**src/rtl/decode_fwd.sv**
```systemverilog
// RV32I-style decode stage with valid/ready handshakes, writeback forwarding, load-use interlock
// and a saturating stall counter. Define DECODE_ILLEGAL_TRAP_EN to add the ex_illegal output.
module decode_fwd #(
  parameter int XLEN        = 32,
  parameter int FWD_PORTS   = 2,
  parameter int STALL_CNT_W = 16
) (
  input  logic                      clk,
  input  logic                      rst,
  input  logic                      flush,
  input  logic                      if_valid,
  output logic                      if_ready,
  input  logic [XLEN-1:0]           if_pc,
  input  logic [XLEN-1:0]           if_pcp4,
  input  logic [31:0]               if_inst,
  output logic [4:0]                rs1_addr,
  output logic [4:0]                rs2_addr,
  input  logic [XLEN-1:0]           rf_rdata1,
  input  logic [XLEN-1:0]           rf_rdata2,
  input  logic [FWD_PORTS-1:0]      wb_we,
  input  logic [5*FWD_PORTS-1:0]    wb_rd,
  input  logic [XLEN*FWD_PORTS-1:0] wb_data,
  input  logic                      ex_is_load,
  input  logic [4:0]                ex_rd,
  output logic                      ex_valid,
  input  logic                      ex_ready,
  output logic [XLEN-1:0]           ex_pc,
  output logic [XLEN-1:0]           ex_pcp4,
  output logic [XLEN-1:0]           ex_imm,
  output logic [XLEN-1:0]           ex_rs1_data,
  output logic [XLEN-1:0]           ex_rs2_data,
  output logic [31:0]               ex_inst,
  output logic [6:0]                ex_funct7,
  output logic [4:0]                ex_wreg,
  output logic [3:0]                ex_alu_fn,
  output logic                      ex_regwrite,
  output logic [1:0]                ex_memtoreg,
  output logic [1:0]                ex_memrw,
  output logic [2:0]                ex_membranch,
  output logic [2:0]                ex_alu_ctrl,
  output logic [2:0]                ex_alu_src,
`ifdef DECODE_ILLEGAL_TRAP_EN
  output logic                      ex_illegal,
`endif
  output logic [STALL_CNT_W-1:0]    stall_cnt
);

  localparam logic [6:0] OP_LUI    = 7'b0110111;
  localparam logic [6:0] OP_AUIPC  = 7'b0010111;
  localparam logic [6:0] OP_JAL    = 7'b1101111;
  localparam logic [6:0] OP_JALR   = 7'b1100111;
  localparam logic [6:0] OP_BRANCH = 7'b1100011;
  localparam logic [6:0] OP_LOAD   = 7'b0000011;
  localparam logic [6:0] OP_STORE  = 7'b0100011;
  localparam logic [6:0] OP_ALUI   = 7'b0010011;
  localparam logic [6:0] OP_RTYPE  = 7'b0110011;

  localparam logic [1:0] MTR_ALU  = 2'b00;
  localparam logic [1:0] MTR_MEM  = 2'b01;
  localparam logic [1:0] MTR_PCP4 = 2'b10;

  localparam logic [1:0] MRW_NONE  = 2'b00;
  localparam logic [1:0] MRW_WRITE = 2'b01;
  localparam logic [1:0] MRW_READ  = 2'b10;

  localparam logic [2:0] MB_NONE = 3'b000;
  localparam logic [2:0] MB_EQ   = 3'b001;
  localparam logic [2:0] MB_NE   = 3'b010;
  localparam logic [2:0] MB_LT   = 3'b011;
  localparam logic [2:0] MB_GE   = 3'b100;
  localparam logic [2:0] MB_JAL  = 3'b110;
  localparam logic [2:0] MB_JALR = 3'b111;

  localparam logic [2:0] AC_NORMAL  = 3'b000;
  localparam logic [2:0] AC_COMPARE = 3'b001;
  localparam logic [2:0] AC_NOALU   = 3'b010;
  localparam logic [2:0] AC_JUMP    = 3'b011;
  localparam logic [2:0] AC_LOAD    = 3'b101;
  localparam logic [2:0] AC_STORE   = 3'b110;

  logic [6:0] opcode;
  logic [2:0] funct3;
  logic [4:0] rd_field;

  logic [XLEN-1:0] imm_i, imm_s, imm_b, imm_u, imm_j;

  logic [XLEN-1:0] dec_imm;
  logic [4:0]      dec_wreg;
  logic [3:0]      dec_alu_fn;
  logic            dec_regwrite;
  logic [1:0]      dec_memtoreg;
  logic [1:0]      dec_memrw;
  logic [2:0]      dec_membranch;
  logic [2:0]      dec_alu_ctrl;
  logic [2:0]      dec_alu_src;

  logic uses_rs2, hazard, hold, accept;
  logic [XLEN-1:0] fwd_rs1, fwd_rs2, ref_rs1, ref_rs2;

  logic                   ex_valid_q, ex_valid_d;
  logic [XLEN-1:0]        ex_pc_q, ex_pc_d;
  logic [XLEN-1:0]        ex_pcp4_q, ex_pcp4_d;
  logic [XLEN-1:0]        ex_imm_q, ex_imm_d;
  logic [XLEN-1:0]        ex_rs1_data_q, ex_rs1_data_d;
  logic [XLEN-1:0]        ex_rs2_data_q, ex_rs2_data_d;
  logic [31:0]            ex_inst_q, ex_inst_d;
  logic [6:0]             ex_funct7_q, ex_funct7_d;
  logic [4:0]             ex_wreg_q, ex_wreg_d;
  logic [3:0]             ex_alu_fn_q, ex_alu_fn_d;
  logic                   ex_regwrite_q, ex_regwrite_d;
  logic [1:0]             ex_memtoreg_q, ex_memtoreg_d;
  logic [1:0]             ex_memrw_q, ex_memrw_d;
  logic [2:0]             ex_membranch_q, ex_membranch_d;
  logic [2:0]             ex_alu_ctrl_q, ex_alu_ctrl_d;
  logic [2:0]             ex_alu_src_q, ex_alu_src_d;
  logic [STALL_CNT_W-1:0] stall_cnt_q, stall_cnt_d;

  // Lowest-index matching writeback port wins; x0 always reads as zero.
  function automatic logic [XLEN-1:0] fwd_pick(
    input logic [4:0]                rs,
    input logic [XLEN-1:0]           fallback,
    input logic [FWD_PORTS-1:0]      we,
    input logic [5*FWD_PORTS-1:0]    rd,
    input logic [XLEN*FWD_PORTS-1:0] data
  );
    logic [XLEN-1:0] r;
    r = fallback;
    for (int i = FWD_PORTS - 1; i >= 0; i--) begin
      if (we[i] && (rd[5*i +: 5] == rs)) r = data[XLEN*i +: XLEN];
    end
    if (rs == 5'd0) r = '0;
    return r;
  endfunction

  assign opcode   = if_inst[6:0];
  assign funct3   = if_inst[14:12];
  assign rd_field = if_inst[11:7];
  assign rs1_addr = if_inst[19:15];
  assign rs2_addr = if_inst[24:20];

  assign imm_i = XLEN'($signed(if_inst[31:20]));
  assign imm_s = XLEN'($signed({if_inst[31:25], if_inst[11:7]}));
  assign imm_b = XLEN'($signed({if_inst[31], if_inst[7], if_inst[30:25], if_inst[11:8], 1'b0}));
  assign imm_u = XLEN'($signed({if_inst[31:12], 12'b0}));
  assign imm_j = XLEN'($signed({if_inst[31], if_inst[19:12], if_inst[20], if_inst[30:21], 1'b0}));

  always_comb begin
    dec_imm       = '0;
    dec_wreg      = rd_field;
    dec_alu_fn    = 4'b0000;
    dec_regwrite  = 1'b0;
    dec_memtoreg  = MTR_ALU;
    dec_memrw     = MRW_NONE;
    dec_membranch = MB_NONE;
    dec_alu_ctrl  = AC_NORMAL;
    dec_alu_src   = 3'b000;
    case (opcode)
      OP_LUI: begin
        dec_imm      = imm_u;
        dec_regwrite = 1'b1;
        dec_alu_ctrl = AC_NOALU;
      end
      OP_AUIPC: begin
        dec_alu_src  = 3'b100;
        dec_imm      = imm_u;
        dec_regwrite = 1'b1;
      end
      OP_JAL: begin
        dec_alu_src   = 3'b100;
        dec_imm       = imm_j;
        dec_regwrite  = 1'b1;
        dec_memtoreg  = MTR_PCP4;
        dec_membranch = MB_JAL;
        dec_alu_ctrl  = AC_JUMP;
      end
      OP_JALR: begin
        dec_alu_src   = 3'b010;
        dec_imm       = imm_i;
        dec_alu_fn    = 4'b0001;
        dec_regwrite  = 1'b1;
        dec_memtoreg  = MTR_PCP4;
        dec_membranch = MB_JALR;
        dec_alu_ctrl  = AC_JUMP;
      end
      OP_LOAD: begin
        dec_alu_src  = 3'b010;
        dec_imm      = imm_i;
        dec_alu_fn   = {1'b0, funct3};
        dec_regwrite = 1'b1;
        dec_memrw    = MRW_READ;
        dec_memtoreg = MTR_MEM;
        dec_alu_ctrl = AC_LOAD;
      end
      OP_ALUI: begin
        dec_alu_src  = 3'b010;
        dec_imm      = imm_i;
        dec_alu_fn   = {1'b0, funct3};
        dec_regwrite = 1'b1;
      end
      OP_BRANCH: begin
        dec_alu_src  = 3'b011;
        dec_imm      = imm_b;
        dec_alu_fn   = {1'b0, funct3};
        dec_alu_ctrl = AC_COMPARE;
        // Unsigned compares reuse lt/ge; alu_fn carries the signedness.
        case (funct3)
          3'b000:         dec_membranch = MB_EQ;
          3'b001:         dec_membranch = MB_NE;
          3'b100, 3'b110: dec_membranch = MB_LT;
          3'b101, 3'b111: dec_membranch = MB_GE;
          default:        dec_membranch = MB_NONE;
        endcase
      end
      OP_STORE: begin
        dec_alu_src  = 3'b010;
        dec_imm      = imm_s;
        dec_alu_fn   = {1'b0, funct3};
        dec_memrw    = MRW_WRITE;
        dec_wreg     = 5'd0;
        dec_alu_ctrl = AC_STORE;
      end
      OP_RTYPE: begin
        dec_alu_src  = 3'b011;
        dec_alu_fn   = {if_inst[30], funct3};
        dec_regwrite = 1'b1;
      end
      default: begin
        dec_wreg = 5'd0;
      end
    endcase
  end

  // rs1 is always checked (conservative for U/J forms); rs2 only where it is a real source.
  assign uses_rs2 = (opcode == OP_BRANCH) || (opcode == OP_STORE) || (opcode == OP_RTYPE);
  assign hazard   = if_valid && ex_is_load && (ex_rd != 5'd0) &&
                    ((ex_rd == rs1_addr) || (uses_rs2 && (ex_rd == rs2_addr)));
  assign hold     = ex_valid_q && !ex_ready;
  assign if_ready = !rst && !hazard && !flush && (!ex_valid_q || ex_ready);
  assign accept   = if_valid && if_ready;

  assign fwd_rs1 = fwd_pick(rs1_addr, rf_rdata1, wb_we, wb_rd, wb_data);
  assign fwd_rs2 = fwd_pick(rs2_addr, rf_rdata2, wb_we, wb_rd, wb_data);
  assign ref_rs1 = fwd_pick(ex_inst_q[19:15], ex_rs1_data_q, wb_we, wb_rd, wb_data);
  assign ref_rs2 = fwd_pick(ex_inst_q[24:20], ex_rs2_data_q, wb_we, wb_rd, wb_data);

  always_comb begin
    ex_valid_d     = ex_valid_q;
    ex_pc_d        = ex_pc_q;
    ex_pcp4_d      = ex_pcp4_q;
    ex_imm_d       = ex_imm_q;
    ex_rs1_data_d  = ex_rs1_data_q;
    ex_rs2_data_d  = ex_rs2_data_q;
    ex_inst_d      = ex_inst_q;
    ex_funct7_d    = ex_funct7_q;
    ex_wreg_d      = ex_wreg_q;
    ex_alu_fn_d    = ex_alu_fn_q;
    ex_regwrite_d  = ex_regwrite_q;
    ex_memtoreg_d  = ex_memtoreg_q;
    ex_memrw_d     = ex_memrw_q;
    ex_membranch_d = ex_membranch_q;
    ex_alu_ctrl_d  = ex_alu_ctrl_q;
    ex_alu_src_d   = ex_alu_src_q;
    if (rst) begin
      ex_valid_d     = 1'b0;
      ex_pc_d        = '0;
      ex_pcp4_d      = '0;
      ex_imm_d       = '0;
      ex_rs1_data_d  = '0;
      ex_rs2_data_d  = '0;
      ex_inst_d      = '0;
      ex_funct7_d    = '0;
      ex_wreg_d      = '0;
      ex_alu_fn_d    = '0;
      ex_regwrite_d  = 1'b0;
      ex_memtoreg_d  = '0;
      ex_memrw_d     = '0;
      ex_membranch_d = '0;
      ex_alu_ctrl_d  = '0;
      ex_alu_src_d   = '0;
    end else if (flush) begin
      ex_valid_d = 1'b0;
    end else if (hold) begin
      ex_rs1_data_d = ref_rs1;
      ex_rs2_data_d = ref_rs2;
    end else if (accept) begin
      ex_valid_d     = 1'b1;
      ex_pc_d        = if_pc;
      ex_pcp4_d      = if_pcp4;
      ex_imm_d       = dec_imm;
      ex_rs1_data_d  = fwd_rs1;
      ex_rs2_data_d  = fwd_rs2;
      ex_inst_d      = if_inst;
      ex_funct7_d    = if_inst[31:25];
      ex_wreg_d      = dec_wreg;
      ex_alu_fn_d    = dec_alu_fn;
      ex_regwrite_d  = dec_regwrite;
      ex_memtoreg_d  = dec_memtoreg;
      ex_memrw_d     = dec_memrw;
      ex_membranch_d = dec_membranch;
      ex_alu_ctrl_d  = dec_alu_ctrl;
      ex_alu_src_d   = dec_alu_src;
    end else begin
      ex_valid_d = 1'b0;
    end
  end

  always_comb begin
    stall_cnt_d = stall_cnt_q;
    if (rst) begin
      stall_cnt_d = '0;
    end else if (if_valid && !if_ready && (stall_cnt_q != '1)) begin
      stall_cnt_d = stall_cnt_q + STALL_CNT_W'(1);
    end
  end

  always_ff @(posedge clk) begin
    ex_valid_q     <= ex_valid_d;
    ex_pc_q        <= ex_pc_d;
    ex_pcp4_q      <= ex_pcp4_d;
    ex_imm_q       <= ex_imm_d;
    ex_rs1_data_q  <= ex_rs1_data_d;
    ex_rs2_data_q  <= ex_rs2_data_d;
    ex_inst_q      <= ex_inst_d;
    ex_funct7_q    <= ex_funct7_d;
    ex_wreg_q      <= ex_wreg_d;
    ex_alu_fn_q    <= ex_alu_fn_d;
    ex_regwrite_q  <= ex_regwrite_d;
    ex_memtoreg_q  <= ex_memtoreg_d;
    ex_memrw_q     <= ex_memrw_d;
    ex_membranch_q <= ex_membranch_d;
    ex_alu_ctrl_q  <= ex_alu_ctrl_d;
    ex_alu_src_q   <= ex_alu_src_d;
    stall_cnt_q    <= stall_cnt_d;
  end

`ifdef DECODE_ILLEGAL_TRAP_EN
  logic dec_illegal;
  logic ex_illegal_q, ex_illegal_d;

  assign dec_illegal = !((opcode == OP_LUI)    || (opcode == OP_AUIPC) || (opcode == OP_JAL)   ||
                         (opcode == OP_JALR)   || (opcode == OP_BRANCH) || (opcode == OP_LOAD) ||
                         (opcode == OP_STORE)  || (opcode == OP_ALUI)  || (opcode == OP_RTYPE));

  always_comb begin
    ex_illegal_d = ex_illegal_q;
    if (rst) begin
      ex_illegal_d = 1'b0;
    end else if (!flush && !hold && accept) begin
      ex_illegal_d = dec_illegal;
    end
  end

  always_ff @(posedge clk) begin
    ex_illegal_q <= ex_illegal_d;
  end

  assign ex_illegal = ex_illegal_q;
`endif

  assign ex_valid     = ex_valid_q;
  assign ex_pc        = ex_pc_q;
  assign ex_pcp4      = ex_pcp4_q;
  assign ex_imm       = ex_imm_q;
  assign ex_rs1_data  = ex_rs1_data_q;
  assign ex_rs2_data  = ex_rs2_data_q;
  assign ex_inst      = ex_inst_q;
  assign ex_funct7    = ex_funct7_q;
  assign ex_wreg      = ex_wreg_q;
  assign ex_alu_fn    = ex_alu_fn_q;
  assign ex_regwrite  = ex_regwrite_q;
  assign ex_memtoreg  = ex_memtoreg_q;
  assign ex_memrw     = ex_memrw_q;
  assign ex_membranch = ex_membranch_q;
  assign ex_alu_ctrl  = ex_alu_ctrl_q;
  assign ex_alu_src   = ex_alu_src_q;
  assign stall_cnt    = stall_cnt_q;

endmodule

```
**config.mk**
```make
export PLATFORM = ihp-sg13g2
export DESIGN_NAME = decode_fwd
export DESIGN_NICKNAME = d
export VERILOG_FILES = /design/src/rtl/decode_fwd.sv
export SDC_FILE = /design/constraint.sdc
export NUM_CORES = 1
export LEC_CHECK = 0
export BUFFER_PORTS_ARGS = -buffer_cell sg13g2_buf_4
export CAP_MARGIN = 30
export CORE_UTILIZATION = 52
export CTS_CLUSTER_DIAMETER = 120
export CTS_CLUSTER_SIZE = 6
export DETAILED_ROUTE_END_ITERATION = 10
export PLACE_DENSITY_LB_ADDON = 0.15
export SLEW_MARGIN = 20
export SYNTH_ARGS = -nofsm -noshare
export SYNTH_HDL_FRONTEND = slang
export SYNTH_SLANG_ARGS = --single-unit
```
**constraint.sdc**
```tcl
create_clock -name clk -period 1.88 [get_ports clk]
set_clock_uncertainty 0.05 [all_clocks]
set_input_delay 0.282 -clock clk [delete_from_list [all_inputs] [get_ports clk]]
set_output_delay 0.282 -clock clk [all_outputs]
set_load 0.005 [all_outputs]
```
==> results.yml, run 1 <==
floorplanning:
  initial_core_util_pct: 53.1
  ios: 497
  die_w_um: 251
  die-area_mm2: 0.0630
  core_area_mm2: 0.0456
  die_h_um: 251
  rows: 56
  tap_cells: 0
critical_path:
  endpoint_kind: "flip-flop"
  critPathBufInv: 2
  r2r_start: "ex_inst[23]"
  start_kind: "flip-flop"
  cp_cell_sequence: "xnor2_1 -> nand3_1 -> nor4_1 -> or2_1 -> buf_8 -> buf_8 -> a221oi_1 -> a221oi_1"
  max_stage_delay_ps: 280
  worstPathArrival_ps: 1820
  worstReg2RegEnd: "ex_rs2_data[6]"
  crit_slowest_cell: "or2_1"
  path_delay_family: "simple AND/OR/NAND/NOR gates"
  critical_path_required_ps: 1980
  reg2reg_slack_ps: 160
  cp_max_fo: 8
  path_class: "reg -> reg"
  worst-r2r-cell-count: 8
global_route:
  grt_max_degree: 9
  grt_pass1_vias: 14500
  grt_pass1_wl_um: 108000
  antenna_found_initial: 0
  grt_usage_pct: 14.7
  gr-total-overflow: 0
power_and_ir_drop:
  power.total_mw: 13.3
  p_per_area_mw_per_mm2: 377
  irDropWorstVdd_mv: 12.3
  total_leakage_power_nw: 951
cts:
  clk_latency_ps: 310
  cts_root_buf: "buf_8"
  cts_tree: "built"
  path_clk_slew_ps: 20
  cts_sinks: 231
  cts_buffers: 48
  ctsLongestPathBuffers: 3
  cts_setup_buffers: 0
  postCtsHoldBufs: 0
  cts.htree.levels: 3
  cts_resized: 0
final_layout:
  num_antenna_cells: 0
  fin_nets: 2599
  area_delta_synth_final_pct: 45.9
  fin_cells: 2352
  final_layout_size_suffix_gt1_share_pct: 26.1
worst_hold_path:
  min_to: "ex_pc[12]"
  hold_start: "if_pc[12]"
  hold_path.class: "in -> reg"
  min_path_cells: 3
sta:
  worst_pin_slew_ps: 503
  post-route-period-util_pct: 91.6
  finalWorstSetupSlack_ps: 158
  drv_fanout: 0
  slew_headroom_pct: 79.9
  setup_violations: 0
  max_freq_mhz: 581
  min_period_ps: 1720
  maxSlewViolCount: 0
  grt_setup_unrepaired: "no"
  setup_tns_ps: 0
  hold_viol: 0
drt:
  first_pass_iters: 5
  antenna_left: 0
  routed_wl_um: 72700
  drc: 0
  dr_total_vias: 14600
  wl_per_cell_um: 30.9
  avgViaCountPerCell: 6.20
  dr.first_iter.drc_count: 1169
placed_design:
  hpwl_um: 60300
  numPortBuffers: 496
  post-place-ws_ps: -18.4
  gp_congestion: 0.605
  dp_cells: 2302
synth:
  synth_xor_area_share_pct: 2.99
  synth_flop_cell: "dfrbpq_1"
  synth_top_cells_by_area: "dfrbpq_1 (47%), o21ai_1 (8.5%), a221oi_1 (7.8%), a21oi_1 (5.8%), nand3_1 (4.6%)"
  synth_largest_area_cell: "dfrbpq_1"
  synth_cells: 1521
  syn_area_per_cell_um2: 15.9
  synth-simple-area-share_pct: 16.5
  synthDominantCellAreaShare_pct: 46.7
  synth_comb_area_leader: "compound AO/OA/AOI/OAI gates"
  ys_warn_count: 1
  ys_ff_latch: 231
  synth_compound_area_share_pct: 22.4
  synth_area_mm2: 0.0242
  synth-seq-area-share_pct: 46.7
  synthMuxAreaShare_pct: 1.05
  netlist-cell-type-count: 32
run_status:
  status: "finished clean"
run:
  max_cap_viol_count: 0
-- area by class of cell --
type	count	area [µm²]
flip-flops and latches	231	11300
multi-input cells	1010	10400
fillers	1915	10300
repair buffers	748	9460
clock buffers	50	2050
tie cells	231	1680
inverters	82	446
-- cells in the final DEF, fill, tap and decap left out, types with 3 or more instances in the layout --
cell type	n
a21o_1	4
a21oi_1	155
a221oi_1	130
and2_1	76
and3_1	5
and4_1	8
buf_1	186
buf_16	40
buf_2	38
buf_4	506
buf_8	28
dfrbpq_1	231
inv_1	82
mux2_1	14
nand2_1	32
nand2b_1	4
nand3_1	122
nand4_1	39
nor2_1	27
nor2b_1	42
nor3_1	39
nor4_1	19
o21ai_1	228
or2_1	5
or3_1	4
or4_1	3
tiehi	231
xnor2_1	30
xor2_1	20
-- registers in the layout, indices dropped and copies added (netlist names) --
register	flops
ex_wreg	5
ex_memrw	1
ex_rs1_data	32
ex_membranch	3
ex_pcp4	32
ex_memtoreg	2
ex_imm	32
ex_pc	32
ex_alu_src	3
ex_valid	1
ex_regwrite	1
ex_rs2_data	32
ex_alu_ctrl	3
ex_inst	32
stall_cnt	16
ex_alu_fn	4
-- power by group --
group	switching, mW	total (mW)	internal (mW)
clock network	1.65	5.12	3.46
logic	0.611	1.27	0.657
registers	0.0867	6.96	6.87
total	2.35	13.3	11.0
-- per-stage QoR --
| step | instance area [µm²] | util [%] | hold slack (ps) |
|---|---|---|---|
| floorplan | 25900 | - | 227 |
| CTS | 35400 | 77.5 | 74.4 |
| global route | 35400 | 77.5 | 71.9 |
| finish | 35400 | 77.5 | 102 |
| detailed placement | 33300 | 73.0 | 239 |
| global placement | 33300 | 73.0 | 234 |
-- worst register-to-register path, delay by kind of cell, from the launching register on --
kind                   cells  stage delay, ps
AND/OR/NAND/NOR            3             560
flip-flops                 1             260
XOR/XNOR                   1             150
AO/OA/AOI/OAI              2             280
buffers and inverters      2             250
-- cell usage after synthesis (all sizes together), types with 32 or more instances --
cell type / count
dfrbpq: 231
o21ai: 228
buf: 197
a21oi: 155
a221oi: 130
nand3: 122
inv: 82
and2: 76
nor2b: 42
nand4: 39
nor3: 39
nand2: 32
-- cells by family after synthesis --
logic type / after synthesis
flip-flops: 231
XOR/XNOR: 50
buffers and inverters: 279
multiplexers: 14
AND/OR/NAND/NOR: 428
AO/OA/AOI/OAI: 518
other: 1
-- worst max path at each step --
stage | depth (start not counted) | to | startpoint | slack, ps
CTS | 8 | ex_rs2_data[6] | ex_inst[23] | 180
detailed placement | 11 | ex_membranch[0] | if_inst[22] | -20
floorplan | 10 | if_ready | if_inst[3] | 250
global route | 8 | ex_rs1_data[8] | ex_inst[15] | 20
global placement | 10 | ex_inst[27] | if_inst[24] | 70
finish | 8 | ex_rs2_data[6] | ex_inst[23] | 160
-- metal layers --
metal | up-vias | global-route usage (%) | wire [µm]
Metal4 | 6 | 0.606 | 3870
Metal1 | 7124 | - | -
Metal2 | 6792 | 35.8 | 35900
Metal5 | - | 0.144 | 204
Metal3 | 666 | 23.4 | 32800
Power figures use the tool's default switching activity.
==> run 2: changes to the inputs <==
Settings changed: CORE_UTILIZATION 52 to 53, CTS_BUF_LIST set to sg13g2_buf_2 sg13g2_buf_4 sg13g2_buf_8.
==> run 2 against run 1 <==
Effect of this change:
- critical path depth did not move
- via count is 0.25% higher
- die area decreased by 1.6%
- register-to-register slack barely moved
- maximum frequency rose by 0.52%
- non-clock buffer count is 5 higher
- sequential power is essentially flat
- flip-flop and latch count did not move
- setup slack gained 8.8 ps
- critical path type unchanged
==> results.yml, run 2 (synthesized netlist as in run 1, its figures left out) <==
worst_hold_path:
  min_path_cells: 2
  hold_path.class: "in -> reg"
cts:
  cts.htree.levels: 3
  cts_buffers: 48
  cts_resized: 0
  cts_sinks: 231
  ctsLongestPathBuffers: 3
  cts_setup_buffers: 0
  cts_tree: "built"
  path_clk_slew_ps: 30
  cts_root_buf: "buf_8"
  postCtsHoldBufs: 0
  clk_latency_ps: 280
drt:
  drc: 0
  wl_per_cell_um: 31.0
  routed_wl_um: 73100
  metal4_length_um: 4330
  first_pass_iters: 5
  dr_total_vias: 14600
  dr.first_iter.drc_count: 1070
  wl_metal2_um: 35300
  avgViaCountPerCell: 6.20
  antenna_left: 0
  route.metal3.wl_um: 33300
placed_design:
  dp_cells: 2307
  hpwl_um: 60900
  numPortBuffers: 496
  placed_cell_area_mm2: 0.0334
  post-place-ws_ps: -0.567
  gp_congestion: 0.606
floorplanning:
  die_w_um: 249
  initial_core_util_pct: 53.6
  rows: 56
  die-area_mm2: 0.0619
  die_h_um: 249
  ios: 497
  tap_cells: 0
  core_area_mm2: 0.0452
sta:
  hold_viol: 0
  max_freq_mhz: 584
  setup_tns_ps: 0
  post-route-period-util_pct: 91.1
  drv_fanout: 0
  finalWorstSetupSlack_ps: 167
  min_period_ps: 1710
  worst_pin_slew_ps: 550
  slew_headroom_pct: 78.1
  setup_violations: 0
  maxSlewViolCount: 0
  grt_setup_unrepaired: "no"
global_route:
  gr-total-overflow: 0
  grt_busiest_layer: "Metal2"
  grt_pass1_wl_um: 108000
  grt_use_metal2_pct: 36.5
  use_metal3_pct: 24.2
  grt_pass1_vias: 14500
  grt_max_degree: 9
  antenna_found_initial: 0
  gr-usage-metal4_pct: 0.849
  grt_usage_pct: 15.1
critical_path:
  worst-r2r-cell-count: 8
  start_kind: "flip-flop"
  path_delay_family: "simple AND/OR/NAND/NOR gates"
  path_class: "reg -> reg"
  path_depth: 8
  cp_cell_sequence: "nor2b_1 -> nand2_1 -> nor4_1 -> or2_2 -> buf_1 -> buf_1 -> a221oi_1 -> a221oi_1"
  critical_path_required_ps: 1970
  max_stage_delay_ps: 220
  critPathBufInv: 2
  reg2reg_slack_ps: 170
  worstReg2RegEnd: "ex_rs1_data[10]"
  cp_max_fo: 8
  endpoint_kind: "flip-flop"
  crit_slowest_cell: "or2_2"
  endpoint: "ex_rs1_data[10]"
  cp-startpoint: "ex_valid"
  worstPathArrival_ps: 1800
  r2r_start: "ex_valid"
final_layout:
  postLayoutCoreUtil_pct: 76.4
  register_area_mm2: 0.0113
  final_layout_size_suffix_gt1_share_pct: 26.3
  final_common_cell: "buf_4"
  multiInputGateArea_mm2: 0.0104
  final_cell_area_mm2: 0.0345
  num-fill-cells: 1946
  fin_nets: 2604
  area_delta_synth_final_pct: 42.5
  num_antenna_cells: 0
  fin_cells: 2357
  layout_common_cells: "buf_4 (513), dfrbpq_1 (231), tiehi (231)"
run_status:
  status: "finished clean"
run:
  max_cap_viol_count: 0
power_and_ir_drop:
  irDropWorstVdd_mv: 8.40
  total_leakage_power_nw: 950
  p_per_area_mw_per_mm2: 334
[run 2: final cells by class]
type	count	area share, %
multi-input cells	1010	30.1
tie cells	231	4.85
inverters	82	1.29
flip-flops and latches	231	32.8
repair buffers	753	27.6
clock buffers	50	3.41
[run 2: through the flow]
step | power [mW] | hold slack [ps]
after floorplan | 7.53 | 227
after global placement | 8.22 | 233
after detailed placement | 8.26 | 239
after CTS | 11.5 | 103
after global routing | 11.9 | 96.1
final | 11.5 | 128
[run 2: routing by layer]
| layer | vias to the layer above | part of all wire (%) |
|---|---|---|
| Metal5 | - | 0.20 |
| Metal4 | 16 | 5.9 |
| Metal3 | 727 | 46 |
| Metal2 | 6748 | 48 |
| Metal1 | 7133 | - |
[run 2: worst reg2reg max path, stage delays in order, from the launching register on]
cell and delay, ps:
dfrbpq_1 190, nor2b_1 170, nand2_1 150, nor4_1 200, or2_2 220, buf_1 220, buf_1 130, a221oi_1 80
a221oi_1 150
[run 2: where the power goes]
group | switching, mW | internal (mW)
registers | 0.0891 | 6.86
logic | 0.619 | 0.662
clock network | 1.36 | 1.95
total | 2.07 | 9.47
[run 2: how the worst min path moves through the flow]
stage / from / to / slack [ps]
2_1_floorplan: ex_imm[0] / ex_imm[0] / 230
3_3_place_gp: ex_alu_ctrl[1] / ex_alu_ctrl[1] / 230
3_5_place_dp: ex_regwrite / ex_regwrite / 240
4_1_cts: if_pcp4[8] / ex_pcp4[8] / 100
5_1_grt: if_pcp4[5] / ex_pcp4[5] / 100
6_report: rst / stall_cnt[9] / 130
==> run 3: changes to the inputs <==
Settings changed: BUFFER_PORTS_ARGS -buffer_cell sg13g2_buf_4 to -buffer_cell sg13g2_buf_2.
==> run 3 against run 2 <==
Effect of this change:
- non-clock buffer count rose by 4
- final cell count rose by 0.17%
- utilization is 5.7 points lower
- global-route usage shrank 0.57 points
- clock power about the same
- setup slack got worse by 52 ps
- sequential power hardly changed
- worst hold slack worse by 3.9 ps
- combinational power fell by 15%
- flip-flop and latch count did not move
- critical endpoint is now ex_pcp4[13]
==> results.yml, run 3 (synthesized netlist as in run 1, its figures left out) <==
run_status:
  status: "finished clean"
placed_design:
  placed_cell_area_mm2: 0.0308
  numPortBuffers: 496
  hpwl_um: 58900
  gp_congestion: 0.608
  dp_cells: 2307
  post-place-ws_ps: -223
power_and_ir_drop:
  total_leakage_power_nw: 1020
  irDropWorstVdd_mv: 6.81
  p_per_area_mw_per_mm2: 356
  power.total_mw: 11.4
floorplanning:
  core_area_mm2: 0.0452
  die-area_mm2: 0.0619
  initial_core_util_pct: 53.6
  die_h_um: 249
  tap_cells: 0
  rows: 56
  ios: 497
  die_w_um: 249
sta:
  slew_headroom_pct: 82.7
  finalWorstSetupSlack_ps: 114
  maxSlewViolCount: 0
  grt_setup_unrepaired: "no"
  max_freq_mhz: 566
  hold_viol: 0
  drv_fanout: 0
  setup_violations: 0
  hold_ws_ps: 124
  post-route-period-util_pct: 93.9
  setup_tns_ps: 0
  min_period_ps: 1770
  worst_pin_slew_ps: 435
cts:
  cts.htree.levels: 3
  cts_sinks: 231
  path_clk_slew_ps: 30
  ctsLongestPathBuffers: 3
  cts_tree: "built"
  cts_buffers: 48
  clk_latency_ps: 290
  cts_root_buf: "buf_8"
final_layout:
  fin_cells: 2361
  final_cell_area_mm2: 0.0320
  area_delta_synth_final_pct: 31.9
  fin_nets: 2608
  layout_common_cells: "buf_2 (536), dfrbpq_1 (231), tiehi (231)"
  postLayoutCoreUtil_pct: 70.7
  multiInputGateArea_mm2: 0.0104
  num-fill-cells: 2229
  final_common_cell: "buf_2"
  final_layout_size_suffix_gt1_share_pct: 26.6
  num_antenna_cells: 0
  register_area_mm2: 0.0113
drt:
  antenna_left: 0
  first_pass_iters: 5
  dr_total_vias: 14400
  routed_wl_um: 71300
  wl_per_cell_um: 30.2
  dr.first_iter.drc_count: 1154
  drc: 0
  avgViaCountPerCell: 6.08
critical_path:
  max_stage_delay_ps: 230
  cp_cell_sequence: "buf_2 -> or2_1 -> or3_1 -> or4_1 -> a21oi_1 -> buf_8 -> buf_8 -> buf_8 -> buf_1 -> buf_2 -> o21ai_1 -> a21oi_1"
  path_common_cell: "buf_8"
  start_kind: "primary input"
  worstPathArrival_ps: 1870
  crit_slowest_cell: "or4_1"
  cp_max_fo: 8
  endpoint_kind: "flip-flop"
  critical_path_required_ps: 1990
  path_class: "in -> reg"
worst_hold_path:
  hold_path.class: "in -> reg"
global_route:
  antenna_found_initial: 0
  gr-total-overflow: 0
  grt_pass1_vias: 14400
  grt_usage_pct: 14.5
  grt_pass1_wl_um: 104000
  grt_max_degree: 9
run:
  max_cap_viol_count: 0
## run 3: cell types whose count changed in the layout (fill, tap and decap cells not counted)
cell / change
or2_1: +1
buf_4: -495
buf_2: +497
buf_8: +5
or2_2: -1
buf_1: -3
## run 3: final timing paths
kind | slack, ps | endpoint | start | cells past startpoint
max | 110 | ex_pcp4[13] | if_inst[2] | 12
min | 120 | ex_pcp4[18] | if_pcp4[18] | 3
max reg2reg | 160 | stall_cnt[11] | stall_cnt[0] | 6
min reg2reg | 240 | ex_alu_ctrl[1] | ex_alu_ctrl[1] | 2
## run 3: layout make-up
cell class / instances / area share, %
inverters: 82 / 1.40
clock buffers: 50 / 3.69
flip-flops and latches: 231 / 35.4
tie cells: 231 / 5.24
repair buffers: 757 / 21.7
multi-input cells: 1010 / 32.6
## run 3: repair_timing
item / in CTS / in global routing
setup endpoints to repair: 0 / 9
setup buffers: 0 / 4
resized for setup: 0 / 1
hold buffers: 0 / 0
## run 3: critical path: cells and delay by family
family | cells | cell delay (ps)
AND/OR/NAND/NOR | 3 | 550
AO/OA/AOI/OAI | 3 | 330
buffers and inverters | 6 | 710
## run 3: power by group
group	internal, mW	switching, mW
Combinational	0.480	0.609
Sequential	6.86	0.0837
Clock	1.95	1.39
Total	9.29	2.08
## run 3: routing by layer
layer / GRT usage [%] / up-vias / wire length [µm]
Metal5: 0.0112 / - / 34
Metal4: 0.835 / 8 / 3220
Metal3: 23.5 / 527 / 32500
Metal2: 34.8 / 6695 / 35500
Metal1: - / 7132 / -
